`src/rtl/rpn_stack_file.sv`:
```
// -----------------------------------------------------------------------------
// rpn_stack_file
//
// Operand stack for the RPN calculator datapath. It sits between the command
// decoder and the ALU: the ALU reads `top`/`next`, and its result comes back
// on `data_in` with a BINOP command.
//
// Storage is D = 2^n words of k bits plus an (n+1)-bit stack pointer that
// equals the number of valid entries. The entry at depth i lives at
// mem[sp-1-i]. Entries are never shifted; only the pointer moves.
//
// Ports
//   clk      in   1    rising-edge clock
//   reset    in   1    synchronous active-high reset (pointer and flags only)
//   cmd      in   3    000 NOP, 001 PUSH, 010 POP, 011 REPLACE,
//                      100 BINOP, 101 SWAP, 110 DUP, 111 CLEAR
//   data_in  in   k    operand for PUSH / REPLACE / BINOP
//   rd_idx   in   n    indexed read depth (0 = top)
//   top      out  k    depth 0, zero when count < 1
//   next     out  k    depth 1, zero when count < 2
//   rd_data  out  k    depth rd_idx, zero when rd_idx >= count
//   count    out  n+1  number of valid entries, 0..D
//   empty    out  1    count == 0
//   full     out  1    count == D
//   ovf      out  1    sticky: PUSH or DUP attempted while full
//   unf      out  1    sticky: POP/REPLACE/BINOP/SWAP with too few entries
// -----------------------------------------------------------------------------
module rpn_stack_file #(
    parameter int k = 16,
    parameter int n = 3
) (
    input  logic         clk,
    input  logic         reset,
    input  logic [2:0]   cmd,
    input  logic [k-1:0] data_in,
    input  logic [n-1:0] rd_idx,
    output logic [k-1:0] top,
    output logic [k-1:0] next,
    output logic [k-1:0] rd_data,
    output logic [n:0]   count,
    output logic         empty,
    output logic         full,
    output logic         ovf,
    output logic         unf
);

    localparam int D = 1 << n;

    localparam logic [n:0]   DEPTH   = (n+1)'(D);
    localparam logic [n:0]   SP_ONE  = (n+1)'(1);
    localparam logic [n:0]   SP_TWO  = (n+1)'(2);
    localparam logic [n-1:0] IDX_ONE = n'(1);
    localparam logic [n-1:0] IDX_TWO = n'(2);

    localparam logic [2:0] CMD_NOP     = 3'b000;
    localparam logic [2:0] CMD_PUSH    = 3'b001;
    localparam logic [2:0] CMD_POP     = 3'b010;
    localparam logic [2:0] CMD_REPLACE = 3'b011;
    localparam logic [2:0] CMD_BINOP   = 3'b100;
    localparam logic [2:0] CMD_SWAP    = 3'b101;
    localparam logic [2:0] CMD_DUP     = 3'b110;
    localparam logic [2:0] CMD_CLEAR   = 3'b111;

    // ------------------------------------------------------------------
    // State
    // ------------------------------------------------------------------
    logic [k-1:0] mem_q [D];
    logic [n:0]   sp_q, sp_d;
    logic         ovf_q, ovf_d;
    logic         unf_q, unf_d;

    // ------------------------------------------------------------------
    // Address arithmetic
    //
    // Indices are computed modulo D on the low n pointer bits. When the
    // stack is full the low bits wrap to 0, so sp-1 still lands on D-1;
    // the pointer's MSB is only needed for occupancy comparisons.
    // ------------------------------------------------------------------
    logic [n-1:0] sp_lo;
    logic [n-1:0] top_idx;
    logic [n-1:0] next_idx;
    logic [n-1:0] rd_mem_idx;

    assign sp_lo      = sp_q[n-1:0];
    assign top_idx    = sp_lo - IDX_ONE;
    assign next_idx   = sp_lo - IDX_TWO;
    assign rd_mem_idx = sp_lo - IDX_ONE - rd_idx;

    // Occupancy predicates used by both legality checks and outputs.
    logic has1, has2, is_full, rd_ok;

    assign has1    = (sp_q != '0);
    assign has2    = (sp_q >= SP_TWO);
    assign is_full = (sp_q == DEPTH);
    assign rd_ok   = ({1'b0, rd_idx} < sp_q);

    // ------------------------------------------------------------------
    // Command decode
    //
    // Two write ports are enough for every command: SWAP needs both to
    // exchange top and next in one cycle, everything else uses port A.
    // An illegal command leaves pointer and memory untouched and only
    // raises the relevant sticky flag.
    // ------------------------------------------------------------------
    logic         we_a, we_b;
    logic [n-1:0] addr_a, addr_b;
    logic [k-1:0] data_a, data_b;

    always_comb begin
        sp_d   = sp_q;
        ovf_d  = ovf_q;
        unf_d  = unf_q;
        we_a   = 1'b0;
        addr_a = sp_lo;
        data_a = data_in;
        we_b   = 1'b0;
        addr_b = next_idx;
        data_b = mem_q[top_idx];

        case (cmd)
            CMD_NOP: begin
            end

            CMD_PUSH: begin
                if (!is_full) begin
                    we_a   = 1'b1;
                    addr_a = sp_lo;
                    data_a = data_in;
                    sp_d   = sp_q + SP_ONE;
                end else begin
                    ovf_d = 1'b1;
                end
            end

            CMD_POP: begin
                if (has1) begin
                    sp_d = sp_q - SP_ONE;
                end else begin
                    unf_d = 1'b1;
                end
            end

            CMD_REPLACE: begin
                if (has1) begin
                    we_a   = 1'b1;
                    addr_a = top_idx;
                    data_a = data_in;
                end else begin
                    unf_d = 1'b1;
                end
            end

            // Net effect of "pop two, push result": result overwrites the
            // old next slot and the pointer drops by one.
            CMD_BINOP: begin
                if (has2) begin
                    we_a   = 1'b1;
                    addr_a = next_idx;
                    data_a = data_in;
                    sp_d   = sp_q - SP_ONE;
                end else begin
                    unf_d = 1'b1;
                end
            end

            CMD_SWAP: begin
                if (has2) begin
                    we_a   = 1'b1;
                    addr_a = top_idx;
                    data_a = mem_q[next_idx];
                    we_b   = 1'b1;
                    addr_b = next_idx;
                    data_b = mem_q[top_idx];
                end else begin
                    unf_d = 1'b1;
                end
            end

            // DUP on an empty stack is an underflow-free no-op only in the
            // sense that full takes precedence; an empty DUP is simply
            // ignored since neither flag condition names it.
            CMD_DUP: begin
                if (has1 && !is_full) begin
                    we_a   = 1'b1;
                    addr_a = sp_lo;
                    data_a = mem_q[top_idx];
                    sp_d   = sp_q + SP_ONE;
                end else if (is_full) begin
                    ovf_d = 1'b1;
                end
            end

            CMD_CLEAR: begin
                sp_d  = '0;
                ovf_d = 1'b0;
                unf_d = 1'b0;
            end

            default: begin
            end
        endcase
    end

    // ------------------------------------------------------------------
    // Control registers: pointer and sticky flags
    // ------------------------------------------------------------------
    always_ff @(posedge clk) begin
        if (reset) begin
            sp_q  <= '0;
            ovf_q <= 1'b0;
            unf_q <= 1'b0;
        end else begin
            sp_q  <= sp_d;
            ovf_q <= ovf_d;
            unf_q <= unf_d;
        end
    end

    // ------------------------------------------------------------------
    // Data storage: not reset. Writes are suppressed during reset so a
    // command issued alongside reset has no effect at all.
    // ------------------------------------------------------------------
    always_ff @(posedge clk) begin
        if (!reset) begin
            if (we_a) begin
                mem_q[addr_a] <= data_a;
            end
            if (we_b) begin
                mem_q[addr_b] <= data_b;
            end
        end
    end

    // ------------------------------------------------------------------
    // Read side: purely combinational from registered state (and rd_idx).
    // Slots above the pointer are masked to zero.
    // ------------------------------------------------------------------
    assign top     = has1  ? mem_q[top_idx]    : '0;
    assign next    = has2  ? mem_q[next_idx]   : '0;
    assign rd_data = rd_ok ? mem_q[rd_mem_idx] : '0;
    assign count   = sp_q;
    assign empty   = !has1;
    assign full    = is_full;
    assign ovf     = ovf_q;
    assign unf     = unf_q;

endmodule

```
`config.mk`:
```
export PLATFORM = asap7
export DESIGN_NAME = rpn_stack_file
export DESIGN_NICKNAME = d
export VERILOG_FILES = /design/src/rtl/rpn_stack_file.sv
export SDC_FILE = /design/constraint.sdc
export NUM_CORES = 1
export LEC_CHECK = 0
export BUFFER_PORTS_ARGS = -buffer_cell BUFx4_ASAP7_75t_R
export CORE_AREA = 1 1 27.4 17.1
export CORNER = WC
export DETAILED_ROUTE_END_ITERATION = 7
export DIE_AREA = 0 0 28.4 18.1
export PLACE_DENSITY = 0.62
export SYNTH_ARGS = -nofsm -noshare
export SYNTH_HDL_FRONTEND = slang
export SYNTH_SLANG_ARGS = --single-unit
```
`constraint.sdc`:
```
# times in ps, capacitances in fF
create_clock -name clk -period 799 [get_ports clk]
set_input_delay 119.85 -clock clk [delete_from_list [all_inputs] [get_ports clk]]
set_output_delay 119.85 -clock clk [all_outputs]
set_load 0.5 [all_outputs]
```
Word level (Yosys, flattened, before mapping)
Memory sizes are Yosys's and may differ from the RTL's.
Cells that the tools add are included.
{ "classes": {"add_sub_neg": 5, "n_bitwise": 0, "n_shift": 0, "muxes": 33, "eq_ne": 15, "magnitude_cmp": 2, "n_mul": 0, "div": 0, "reduce_logical": 12} }
{ "ops": {"columns": ["operator", "count"], "rows": [
  ["16-bit two-way mux", 5],
  ["16-bit case mux with 2 select lines", 1],
  ["4-bit case mux with 5 select lines", 1],
  ["4-bit two-way mux", 4],
  ["1-bit two-way mux", 15],
  ["2-bit != test (second input constant)", 7],
  ["3-bit equality test (second input constant)", 4],
  ["3-bit two-way mux", 3],
  ["3-bit case mux with 3 select lines", 1],
  ["3-bit by 2-bit equality test with 1-bit output (second input constant)", 2],
  ["1-bit case mux with 3 select lines", 2],
  ["3-bit nonzero test", 2],
  ["5-bit AND reduction", 1],
  ["5-bit nonzero test", 1],
  ["4-bit by 1-bit adder with 4-bit output (second input constant)", 1],
  ["4-bit equality test (second input constant)", 1],
  ["4-bit by 2-bit greater-or-equal comparator with 1-bit output (second input constant)", 1],
  ["3-bit by 4-bit less-than comparator with 1-bit output", 1],
  ["1-bit case mux with 4 select lines", 1],
  ["4-bit nonzero test", 1],
  ["2-bit OR reduction", 2],
  ["4-bit by 1-bit subtractor with 4-bit output (second input constant)", 1],
  ["3-bit by 1-bit equality test with 1-bit output (second input constant)", 1],
  ["3-bit AND reduction", 1],
  ["other kinds (6)", 7]
]} }
{ "totals": {"latch_bits": 0, "reg_bits": 6, "word_cells": 71, "romBits": 0, "n_memories": 1, "mem_bits_rw": 128, "inputBits": 24, "out_inout_bits": 56} }
{ "memory_table": {"columns": ["memory", "depth", "width", "read_ports", "rd_ports_with_merged_regs", "wr", "line_no", "source"], "rows": [
  ["mem_q", 8, 16, 3, 0, 2, "67", "logic [k-1:0] mem_q [D];"]
]} }

Logic depth before layout (Yosys ltp)
Gate-level depths: netlist of the first run.
{ "depth": {"ltp_word": 8, "mapped_depth": 12, "depth_no_buf": 9} }

Worst setup path before layout of the first run
No wires, ideal clock.
{ "synth_path": {"path_kind": "reg2out", "startpoint": "reg sp_q[1], in the netlist count[1]", "endpoint": "out rd_data[10]", "slack_ps": 152.6, "arrival_time_ps": 526.6, "path_stages_with_launch": 11, "path_buffers": 5, "required_time_ps": 679.2, "path_cell_list": "DFFHQNx1 BUFx6f BUFx6f BUFx3 XNOR2x2 XOR2x2 BUFx2 BUFx2 OA211x2 OR3x1 AND3x1"} }
{ "synth_via": {"elab_chain_len": 4} }
{ "synth_lines": {"columns": ["item", "line_no", "source"], "rows": [
  ["start: declaration", "68", "logic [n:0] sp_q, sp_d;"],
  ["start signal: assignment", "213", "sp_q <= sp_d;"],
  ["3-bit by 1-bit subtractor with 3-bit output", "87", "assign rd_mem_idx = sp_lo - IDX_ONE - rd_idx;"],
  ["3-bit subtractor", "87", null],
  ["memory read 8 x 16 bit", null, null],
  ["16-bit two-way mux *", "240", "assign rd_data = rd_ok ? mem_q[rd_mem_idx] : '0;"],
  ["end: declaration", "39", "output logic [k-1:0] rd_data,"]
]} }
Mark *: on every way between the ends. The rest lies on a longest branch, timed or not.

Final worst setup path of the first run
{ "layout_path": {"startpoint": "reg sp_q[1], in the netlist count[1]", "endpoint": "out top[0]"} }
{ "layout_via": {"elab_chain_len": 3} }
{ "layout_lines": {"columns": ["item", "line_no", "source"], "rows": [
  ["3-bit by 1-bit subtractor with 3-bit output", "85", "assign top_idx = sp_lo - IDX_ONE;"],
  ["memory read 8 x 16 bit", null, null],
  ["16-bit two-way mux *", "238", "assign top = has1 ? mem_q[top_idx] : '0;"],
  ["end: declaration", "37", "output logic [k-1:0] top,"]
]} }
Marks and branches as above.

==> results of run 1 <==
worst max path at each step:
| stage | start | to | slack (ps) | cells after the start |
|---|---|---|---|---|
| CTS | count[1]$_SDFFE_PP0P_ | rd_data[1] | 0.09 | 7 |
| floorplan | count[1]$_SDFFE_PP0P_ | rd_data[10] | 153 | 10 |
| global placement | count[1]$_SDFFE_PP0P_ | mem_q[7][1]$_DFFE_PP_ | 89 | 9 |
| detailed placement | count[1]$_SDFFE_PP0P_ | mem_q[7][1]$_DFFE_PP_ | 87 | 9 |
| finish | count[1]$_SDFFE_PP0P_ | top[0] | 9 | 8 |
| global route | count[0]$_SDFFE_PP0P_ | top[8] | 6 | 7 |
kinds of logic after synthesis:
kind of cell / count (synthesis)
AOI/OAI and AO/OA: 560
xor gates and xnor gates: 14
adders and majority gates: 4
buffers and inverters: 281
DFF: 134
and+or+nand+nor: 410
cells in the final DEF (no fill, tap or decap), drive strengths merged, types with 13 or more instances in the layout:
cell type	synthesis	final
INV	133	144
AND3	39	39
AOI221	21	21
AO22	43	43
OA21	51	51
AOI21	64	64
OAI22	31	31
AO21	112	112
DFFHQN	134	134
OR3	66	66
AND2	108	108
OA211	125	125
AO32	40	40
OAI21	13	13
AO221	24	24
NAND2	127	127
BUF	148	162
NOR2	36	36
XNOR2	11	13
routing by layer:
layer	part of all wire	vias to the layer above	GRT usage
M1	-	5101	-
M5	0.031	12	0.0267
M6	0.0013	2	0
M2	0.36	8237	0.342
M7	0	-	0
M3	0.41	1722	0.234
M4	0.19	233	0.0766
what timing repair did:
item,CTS,global route
resized for setup,8,8
cloned,3,0
setup buffers,3,13
setup endpoints to repair,21,25
pin swaps,3,2
final cells by class:
class | instances | area (um^2)
repair buffers | 142 | 13.6
fillers | 2052 | 241
clock buffers | 20 | 6.02
inverters | 133 | 5.93
multi-input cells | 991 | 109
well taps | 148 | 4.32
flip-flops and latches | 134 | 39.1
clock inverters | 12 | 1.33
worst max-delay path, stage by stage, from the launching register on:
cell,delay (ps)
DFFHQNx3_ASAP7_75t_R,131
BUFx6f_ASAP7_75t_R,57
BUFx10_ASAP7_75t_R,64
NAND2x1_ASAP7_75t_R,45
OA211x2_ASAP7_75t_R,46
OR3x1_ASAP7_75t_R,25
OA21x2_ASAP7_75t_R,57
AND2x2_ASAP7_75t_R,49
BUFx4_ASAP7_75t_R,38
state kept, by name (all words and copies together), names as in the netlist:
signal,cells
ovf,1
count,4
unf,1
mem_q,128
through the flow:
| stage | cell area, um^2 | cells | power (uW) | setup WS [ps] | utilization |
|---|---|---|---|---|---|
| after detailed placement | 169 | 1529 | 825 | 87.4 | 0.404 |
| after floorplan | 165 | 1403 | 731 | 153 | - |
| after global placement | 169 | 1529 | 823 | 88.8 | 0.404 |
| after global routing | 179 | 1580 | 1090 | 6.12 | 0.426 |
| final | 179 | 1580 | 1060 | 9.05 | 0.426 |
| after CTS | 178 | 1567 | 1040 | 0.0872 | 0.424 |
report_power, final:
part	leakage, uW	total (uW)	internal, uW	switching, uW
Sequential	0.411	335	265	69.3
Combinational	1.76	509	248	259
Clock	0.150	216	133	82.2
==> key figures, run 1 <==
Yosys
  • Leading register cell type out of synthesis: DFFHQNx1_ASAP7_75t_R
  • Distinct cell type count after synthesis: 48
  • Summed instance area of the synthesized netlist: 165 um^2
  • Adder-cell share of the synthesized area: 0.00361
  • Commonest cells in the netlist: DFFHQNx1_ASAP7_75t_R, INVx1_ASAP7_75t_R, NAND2x1_ASAP7_75t_R
  • Dominant combinational cell family by area after synthesis: compound AO/OA/AOI/OAI gates
  • Largest area contributor in the netlist: DFFHQNx1_ASAP7_75t_R
  • Total of warnings raised by yosys: 1
  • XOR/XNOR Fraction of Synth Area: 0.0136
  • Register bit count reported by yosys: 134
  • Post-synthesis simple-gate area fraction: 0.227
  • Most area-consuming cells after synthesis: DFFHQNx1_ASAP7_75t_R, OA211x2_ASAP7_75t_R, NAND2x1_ASAP7_75t_R, AO21x1_ASAP7_75t_R, AND2x2_ASAP7_75t_R
  • Synthesized-area fraction occupied by ao, oa, aoi and oai cells: 0.410
  • Most used standard cell by instance count after synthesis: DFFHQNx1_ASAP7_75t_R
  • Fraction of registers with async set/reset: 0
  • Area fraction of the dominant cell type after synthesis: 0.236
  • Syn nets: 1428
  • Sequential element share of the synthesized area: 0.236
  • Mean cell area of the mapped netlist: 0.118 um^2
  • Mapped Cells: 1403

Finish
  • Number of nets in the layout: 1444
  • Number of antenna cells inserted: 0
  • Area growth from synthesis to layout: 8.26%
  • Fraction of layout cells with a size suffix above 1: 0.369

Hold path
  • Worst hold path depth: 2
  • Startpoint of the most critical hold path: reset
  • Min-delay worst type: in -> reg
  • Endpoint of the worst hold path: count[2]$_SDFFE_PP0P_

Run status
  • Outcome: complete, no violations

Setup path
  • Setup crit start kind: flip-flop
  • CP arrival: 670 ps
  • Depth of the most critical reg-to-reg path: 10
  • Launching point of the worst reg2reg path: count[1]$_SDFFE_PP0P_
  • Reg2Reg Capture Point: mem_q[3][13]$_DFFE_PP_
  • Endpoint kind of the worst setup timing path: output pin
  • Worst setup slack for register-to-register paths: 62 ps
  • Critical path type: reg -> out
  • Required time reported for the critical path endpoint: 679 ps
  • Maximum fanout count along the critical path: 64

STA
  • Setup repair after global routing missed its margin: no
  • Max-Slew Margin vs Limit: 0.308
  • Total negative setup slack: 0 ps
  • Hold Slack: 44.1 ps
  • Number of pins exceeding their max-slew limit in the final report: 0
  • Maximum clock rate: 1270 MHz
  • Endpoints failing setup: 0
  • Worst-margin pin slew: 222 ps
  • Tmin final: 790 ps
  • Number of hold-slack violations in the final timing report: 0
  • Ratio of final minimum period to clock period: 0.989
  • Clock skew after layout: 8.83 ps

Clocking
  • Clock slew seen by the registers of the worst setup and hold paths: 20 ps
  • CTS Hold Bufs: 0
  • Sinks on the clock net: 134
  • Clock tree from TritonCTS: done
  • Htree depth: 4
  • Later-pin clock latency in the skew report: 116 ps
  • Cell at the root of the clock tree: BUFx8_ASAP7_75t_R
  • Number of buffers created by CTS: 17
  • Maximum buffer depth of the clock tree: 2

Floorplan
  • Std cell rows: 59
  • Die area: 514 um^2
  • Height of the die: 18.1 um
  • I/O Pins: 80
  • Core outline area: 420 um^2
  • Die Width: 28.4 um
  • Starting density of the core: 0.394

Route
  • Post-route ant nets: 0
  • M3 wire length: 2480 um
  • Detailed-route wire length: 6020 um
  • Number of vias per cell: 9.69
  • Starting DRC count in detailed routing: 520
  • Sum of routed wire segments on M2: 2200 um
  • Number of search-and-repair iterations in the first detailed-routing pass: 4
  • Overall via count from detail_route: 15307
  • Routed wirelength normalized by instance count: 3.81 um
  • Length of routed M4 wiring: 1150 um
  • Number of design rule violations left after detail routing: 0

Power
  • Power Dens Cells: 5920 nW/um^2
  • Worst-case vdd ir drop: 2.06 mV
  • Leakage: 2.32 uW

Place
  • Placer Congestion: 0.634
  • Hpwl dp: 4000 um
  • Port-buffer cells: 79

Global route
  • Global-route wire length before repair: 8290 um
  • Remaining global-route overflow: 0
  • Pin count of the biggest net entering global routing: 65
  • GR Util All Layers: 0.138
  • Via count of the first global-routing pass: 12260

Job
  • Max-cap viol count: 0
(Power assumes the default switching activity.)
==> run 2, diff against run 1 <==
--- a/config.mk
+++ b/config.mk
@@ -8,6 +8,7 @@
 export BUFFER_PORTS_ARGS = -buffer_cell BUFx4_ASAP7_75t_R
 export CORE_AREA = 1 1 27.4 17.1
 export CORNER = WC
+export CTS_BUF_LIST = BUFx16f_ASAP7_75t_R
 export DETAILED_ROUTE_END_ITERATION = 7
 export DIE_AREA = 0 0 28.4 18.1
 export PLACE_DENSITY = 0.62
==> run 2 against run 1 <==
Routed wire length decreased by 1.8%; worst setup slack worse by 0.72 ps; cell count decreased by 0.95%; clock skew shrank 0.27 ps; non-clock buffer count shrank 13; flip-flop and latch count stayed put; sequential share of layout area grew 0.23 points; first-iteration DRC count rose by 15%; critical endpoint is now rd_data[3].
==> key figures, run 2 (synthesis results as in run 1) <==
Run status
  • Outcome: complete, no violations

Floorplan
  • Die Width: 28.4 um (unchanged)
  • Die area: 514 um^2 (unchanged)
  • Height of the die: 18.1 um (unchanged)
  • Core outline area: 420 um^2 (unchanged)
  • Starting density of the core: 0.394 (unchanged)
  • Std cell rows: 59 (unchanged)
  • I/O Pins: 80 (unchanged)

Global route
  • Busiest metal layer after global routing: M2
  • Via count of the first global-routing pass: 12186 (-0.60%)
  • Pin count of the biggest net entering global routing: 65 (unchanged)
  • M3 capacity usage during global routing: 0.231 (-0.00353)
  • Global routing usage on M2: 0.336 (-0.00594)
  • Global-route wire length before repair: 8180 um (-1.4%)
  • Grt M4 use: 0.0762 (-0.000377)
  • GR Util All Layers: 0.135 (-0.00232)
  • Remaining global-route overflow: 0 (unchanged)

Setup path
  • Required time reported for the critical path endpoint: 679 ps (about the same)
  • Maximum fanout count along the critical path: 32 (-50%)
  • CP startpoint: count[1]$_SDFFE_PP0P_
  • Endpoint kind of the worst setup timing path: output pin
  • Critical path cell sequence: XNOR2x2 -> XNOR2x2 -> OA211x2 -> AO21x1 -> OA211x2 -> BUFx4
  • Slowest cell on the critical path: DFFHQNx3_ASAP7_75t_R
  • Launching point of the worst reg2reg path: count[1]$_SDFFE_PP0P_
  • Buffer and inverter count on the worst path: 1 (-2)
  • Setup crit start kind: flip-flop
  • CP arrival: 671 ps (about the same)
  • Slowest Stage Delay on Critical Path: 146 ps (+16 ps)
  • Critical path type: reg -> out
  • Cell type group with the largest total delay on the critical path: compound AO/OA/AOI/OAI gates

Route
  • Post-route ant nets: 0 (unchanged)
  • Number of search-and-repair iterations in the first detailed-routing pass: 5 (+1)
  • Number of vias per cell: 9.65 (-0.43%)
  • Starting DRC count in detailed routing: 598 (+15%)
  • Overall via count from detail_route: 15096 (-1.4%)
  • Detailed-route wire length: 5910 um (-1.8%)
  • Number of design rule violations left after detail routing: 0 (unchanged)
  • Routed wirelength normalized by instance count: 3.78 um (-0.82%)

STA
  • Endpoints failing setup: 0 (unchanged)
  • Number of pins exceeding their max-slew limit in the final report: 0 (unchanged)
  • Number of hold-slack violations in the final timing report: 0 (unchanged)
  • Ratio of final minimum period to clock period: 0.990 (about the same)
  • Total negative setup slack: 0 ps (unchanged)
  • Hold Slack: 75.6 ps (+31.5 ps)
  • Maximum clock rate: 1260 MHz (about the same)
  • Clock skew after layout: 8.56 ps (-0.265 ps)
  • Worst-margin pin slew: 283 ps (+61.0 ps)
  • Setup repair after global routing missed its margin: no
  • Tmin final: 791 ps (+0.715 ps)
  • Max-Slew Margin vs Limit: 0.117 (-0.191)

Finish
  • Final Cell Area: 177 um^2 (-1.0%)
  • Largest register by flop count: mem_q
  • Fraction of layout cells with a size suffix above 1: 0.361 (-0.00809)
  • Filler Cells Inserted: 2047 (-0.24%)
  • Number of nets in the layout: 1429 (-1.0%)
  • Number of antenna cells inserted: 0 (unchanged)
  • Final Instance Count excl. Fillers: 1565 (-0.95%)
  • Area growth from synthesis to layout: 7.15%
  • Number of flip-flops under the largest register name: 128 (unchanged)
  • Highest-count cells in the layout ignoring fill and taps: INVx1_ASAP7_75t_R, DFFHQNx1_ASAP7_75t_R, NAND2x1_ASAP7_75t_R, OA211x2_ASAP7_75t_R, AO21x1_ASAP7_75t_R

Clocking
  • Sinks on the clock net: 134 (unchanged)
  • Later-pin clock latency in the skew report: 87 ps (-29 ps)
  • Htree depth: 4 (unchanged)
  • Cell at the root of the clock tree: BUFx16f_ASAP7_75t_R
  • Clock slew seen by the registers of the worst setup and hold paths: 18 ps (-2 ps)
  • Clock tree from TritonCTS: done
  • Maximum buffer depth of the clock tree: 2 (unchanged)
  • CTS Hold Bufs: 0 (unchanged)
  • Number of buffers created by CTS: 17 (unchanged)

Place
  • Placer Congestion: 0.634 (unchanged)
  • Hpwl dp: 4000 um (unchanged)
  • Port-buffer cells: 79 (unchanged)
  • Cell area reported after detailed placement: 169 um^2 (unchanged)
  • Cell total after placement: 1529 (unchanged)

Power
  • Power Dens Cells: 5900 nW/um^2 (-0.28%)
  • Leakage: 2.29 uW (-1.5%)
  • Worst-case vdd ir drop: 2.46 mV (+19%)
  • Power Total: 1050 uW (-1.3%)

Hold path
  • Startpoint of the most critical hold path: reset
  • Min-delay worst type: in -> reg

Job
  • Max-cap viol count: 0 (unchanged)
[run 2: final cells by class]
cell class	count	area, um^2	area share
multi-input combinational	989	108	0.612
sequential	134	39.1	0.221
timing repair buffer	129	12.2	0.0691
inverter	133	5.92	0.0334
clock buffer	18	5.77	0.0326
tap	148	4.32	0.0244
clock inverter	14	1.43	0.00806
[run 2: report_power, final]
part | leakage (uW) | internal [uW] | switching, uW
Combinational | 1.73 | 244 | 254
Sequential | 0.411 | 266 | 70.5
Clock | 0.147 | 127 | 82.6
[run 2: worst register-to-register path, delay by kind of cell (launching register included)]
kind	cells	stage delay, ps
buf+inv	3	190
compound gates	6	304
simple gates	1	75
flops	1	146
[run 2: final timing paths]
check                                to  slack [ps]  cells past startpoint
setup reg to reg  mem_q[1][1]$_DFFE_PP_          62                     10
hold reg to reg   mem_q[5][7]$_DFFE_PP_          80                      1
setup / recovery             rd_data[3]           8                      6
hold / removal    count[2]$_SDFFE_PP0P_          76                      2
[run 2: what timing repair did]
action | CTS | global route
setup buffers | 0 | 3
cloned | 1 | 0
gates resized for setup | 1 | 2
pin swaps | 1 | 0
setup endpoints to repair | 1 | 3
[run 2: metrics by stage]
stage	setup slack [ps]	util
final	8.33	0.422
after global routing	1.38	0.422
after CTS	8.90	0.421
after detailed placement	87.4	0.404
after global placement	88.8	0.404
after floorplan	153	-
[run 2: metal layers]
metal | wire (um) | up-vias | share of wire
M7 | 0 | - | 0
M6 | 5 | 2 | 0.00085
M5 | 166 | 12 | 0.028
M4 | 1130 | 232 | 0.19
M3 | 2450 | 1692 | 0.41
M2 | 2160 | 8090 | 0.36
M1 | - | 5068 | -
==> run 3, diff against run 2 <==
--- a/config.mk
+++ b/config.mk
@@ -8,7 +8,7 @@
 export BUFFER_PORTS_ARGS = -buffer_cell BUFx4_ASAP7_75t_R
 export CORE_AREA = 1 1 27.4 17.1
 export CORNER = WC
-export CTS_BUF_LIST = BUFx16f_ASAP7_75t_R
+export CTS_BUF_LIST = BUFx4_ASAP7_75t_R
 export DETAILED_ROUTE_END_ITERATION = 7
 export DIE_AREA = 0 0 28.4 18.1
 export PLACE_DENSITY = 0.62
==> run 3 against run 2 <==
The flow now finishes with violations (setup timing); first-iteration DRC count shrank 21%; clock power shrank 49%; total power shrank 9.5%; die area is the same; clock skew shrank 0.19 ps; non-clock buffer count grew 10; combinational power grew 1%; critical path depth grew 1; critical path type unchanged; critical endpoint is now top[3]; largest power group unchanged.
==> key figures, run 3 (synthesis results as in run 1) <==
Global route
  • Remaining global-route overflow: 0 (unchanged)
  • GR Util All Layers: 0.137 (+0.00176)
  • Pin count of the biggest net entering global routing: 65 (unchanged)
  • Via count of the first global-routing pass: 12260 (+0.61%)
  • Global-route wire length before repair: 8260 um (+1.1%)

STA
  • Clock skew after layout: 8.37 ps (-0.190 ps)
  • Max-Slew Margin vs Limit: 0.322 (+0.205)
  • Tmin final: 799 ps (+8.74 ps)
  • Final setup slack of the worst path: -0.407 ps (-8.74 ps)
  • Number of pins exceeding their max-slew limit in the final report: 0 (unchanged)
  • Maximum clock rate: 1250 MHz (-1.1%)
  • Number of hold-slack violations in the final timing report: 0 (unchanged)
  • Endpoints failing setup: 1 (+1)
  • Ratio of final minimum period to clock period: 1.00 (+0.0109)
  • Worst-margin pin slew: 217 ps (-65.5 ps)
  • Setup repair after global routing missed its margin: yes

Place
  • Hpwl dp: 4000 um (unchanged)
  • Placer Congestion: 0.634 (unchanged)
  • Cell total after placement: 1529 (unchanged)
  • Port-buffer cells: 79 (unchanged)

Route
  • M3 wire length: 2480 um (+1.2%)
  • Routed wirelength normalized by instance count: 3.80 um (+0.65%)
  • Number of vias per cell: 9.65 (about the same)
  • Post-route ant nets: 0 (unchanged)
  • Highest routed layer: M6
  • Number of search-and-repair iterations in the first detailed-routing pass: 4 (-1)
  • Sum of routed wire segments on M2: 2190 um (+1.7%)
  • Overall via count from detail_route: 15218 (+0.81%)
  • Starting DRC count in detailed routing: 472 (-21%)
  • Number of design rule violations left after detail routing: 0 (unchanged)
  • Detailed-route wire length: 6000 um (+1.4%)
  • Length of routed M4 wiring: 1140 um (+1.1%)

Run status
  • Violations in the final reports: setup timing
  • Outcome: finished with violations

Power
  • Power Dens Cells: 5420 nW/um^2 (-8.2%)
  • Worst-case vdd ir drop: 1.53 mV (-38%)
  • Power Total: 946 uW (-9.5%)
  • Leakage: 2.22 uW (-3.2%)

Floorplan
  • Die area: 514 um^2 (unchanged)
  • Starting density of the core: 0.394 (unchanged)
  • I/O Pins: 80 (unchanged)
  • Std cell rows: 59 (unchanged)
  • Core outline area: 420 um^2 (unchanged)
  • Die Width: 28.4 um (unchanged)
  • Height of the die: 18.1 um (unchanged)

Clocking
  • Number of buffers created by CTS: 17 (unchanged)
  • Htree depth: 4 (unchanged)
  • CTS Hold Bufs: 0 (unchanged)
  • Maximum buffer depth of the clock tree: 2 (unchanged)
  • Clock slew seen by the registers of the worst setup and hold paths: 41 ps (+24 ps)
  • Later-pin clock latency in the skew report: 119 ps (+32 ps)
  • Sinks on the clock net: 134 (unchanged)
  • Cell at the root of the clock tree: BUFx4_ASAP7_75t_R
  • Clock tree from TritonCTS: done

Finish
  • Final core area utilization: 0.416 (-0.00604)
  • Number of nets in the layout: 1441 (+0.84%)
  • Number of flip-flops under the largest register name: 128 (unchanged)
  • Highest-count cells in the layout ignoring fill and taps: DFFHQNx1_ASAP7_75t_R, INVx1_ASAP7_75t_R, NAND2x1_ASAP7_75t_R, OA211x2_ASAP7_75t_R, AO21x1_ASAP7_75t_R
  • Number of antenna cells inserted: 0 (unchanged)
  • Final Instance Count excl. Fillers: 1577 (+0.77%)
  • Largest register by flop count: mem_q
  • Fraction of layout cells with a size suffix above 1: 0.367 (+0.00677)
  • Area growth from synthesis to layout: 5.62%
  • Most common cell after layout, fill and taps aside: DFFHQNx1_ASAP7_75t_R

Setup path
  • Depth of the most critical reg-to-reg path: 9 (-1)
  • Maximum fanout count along the critical path: 37 (+16%)
  • CP arrival: 680 ps (+9 ps)
  • Setup crit start kind: flip-flop
  • Endpoint kind of the worst setup timing path: output pin
  • Required time reported for the critical path endpoint: 679 ps (about the same)
  • Critical path type: reg -> out

Hold path
  • Min-delay worst type: in -> reg
  • Worst hold path depth: 2 (unchanged)

Job
  • Max-cap viol count: 0 (unchanged)
-- run 3: stage by stage --
step           setup TNS [ps]  worst slack, ps  hold WS [ps]  cell area, um^2
2_1_floorplan               0              153          75.7              165
3_3_place_gp                0             88.8          78.2              169
3_5_place_dp                0             87.4          79.0              169
4_1_cts                     0           0.0163          29.4              174
5_1_grt                 -56.7            -15.4          24.8              175
6_report               -0.407           -0.407          33.6              175
-- run 3: worst max-delay path, stage by stage, from the launching register on --
cell,delay (ps)
DFFHQNx3_ASAP7_75t_R,123
INVx4_ASAP7_75t_R,51
BUFx4f_ASAP7_75t_R,73
OA211x2_ASAP7_75t_R,79
AO21x1_ASAP7_75t_R,37
OAI21x1_ASAP7_75t_R,64
NOR2x1_ASAP7_75t_R,46
BUFx4_ASAP7_75t_R,51
-- run 3: power breakdown --
part / leakage [uW] / total, uW / switching (uW) / internal, uW
Combinational: 1.76 / 506 / 258 / 246
Sequential: 0.411 / 332 / 69.2 / 263
Clock: 0.0501 / 107 / 68.1 / 39.2
-- run 3: final cells by class --
class	count	area [um^2]
clock buffer	18	1.84
clock inverter	14	1.47
fill	2090	245
inverter	133	5.93
multi-input combinational	991	109
sequential	134	39.1
tap	148	4.32
timing repair buffer	139	13.3
-- run 3: what timing repair did --
| item | 4_1_cts | 5_1_grt |
|---|---|---|
| gates cloned | 3 | 0 |
| resized for setup | 5 | 10 |
| pin swaps | 4 | 3 |
| setup buffers | 5 | 9 |
| endpoints found under the setup margin | 29 | 33 |
| endpoints found under the hold margin | 0 | 0 |
-- run 3: path summary, 6_finish.rpt --
kind,startpoint,endpoint,slack (ps)
hold reg to reg,mem_q[5][7]$_DFFE_PP_,mem_q[5][7]$_DFFE_PP_,79
setup reg to reg,count[0]$_SDFFE_PP0P_,mem_q[3][13]$_DFFE_PP_,42
hold / removal,reset,count[2]$_SDFFE_PP0P_,34
setup / recovery,count[0]$_SDFFE_PP0P_,top[3],-0.4
-- run 3: per-layer routing --
layer,vias to the layer above,GRT usage
M1,5095,-
M2,8186,0.341
M3,1713,0.234
M4,220,0.0747
M5,4,0.0262
M6,0,0
M7,-,0
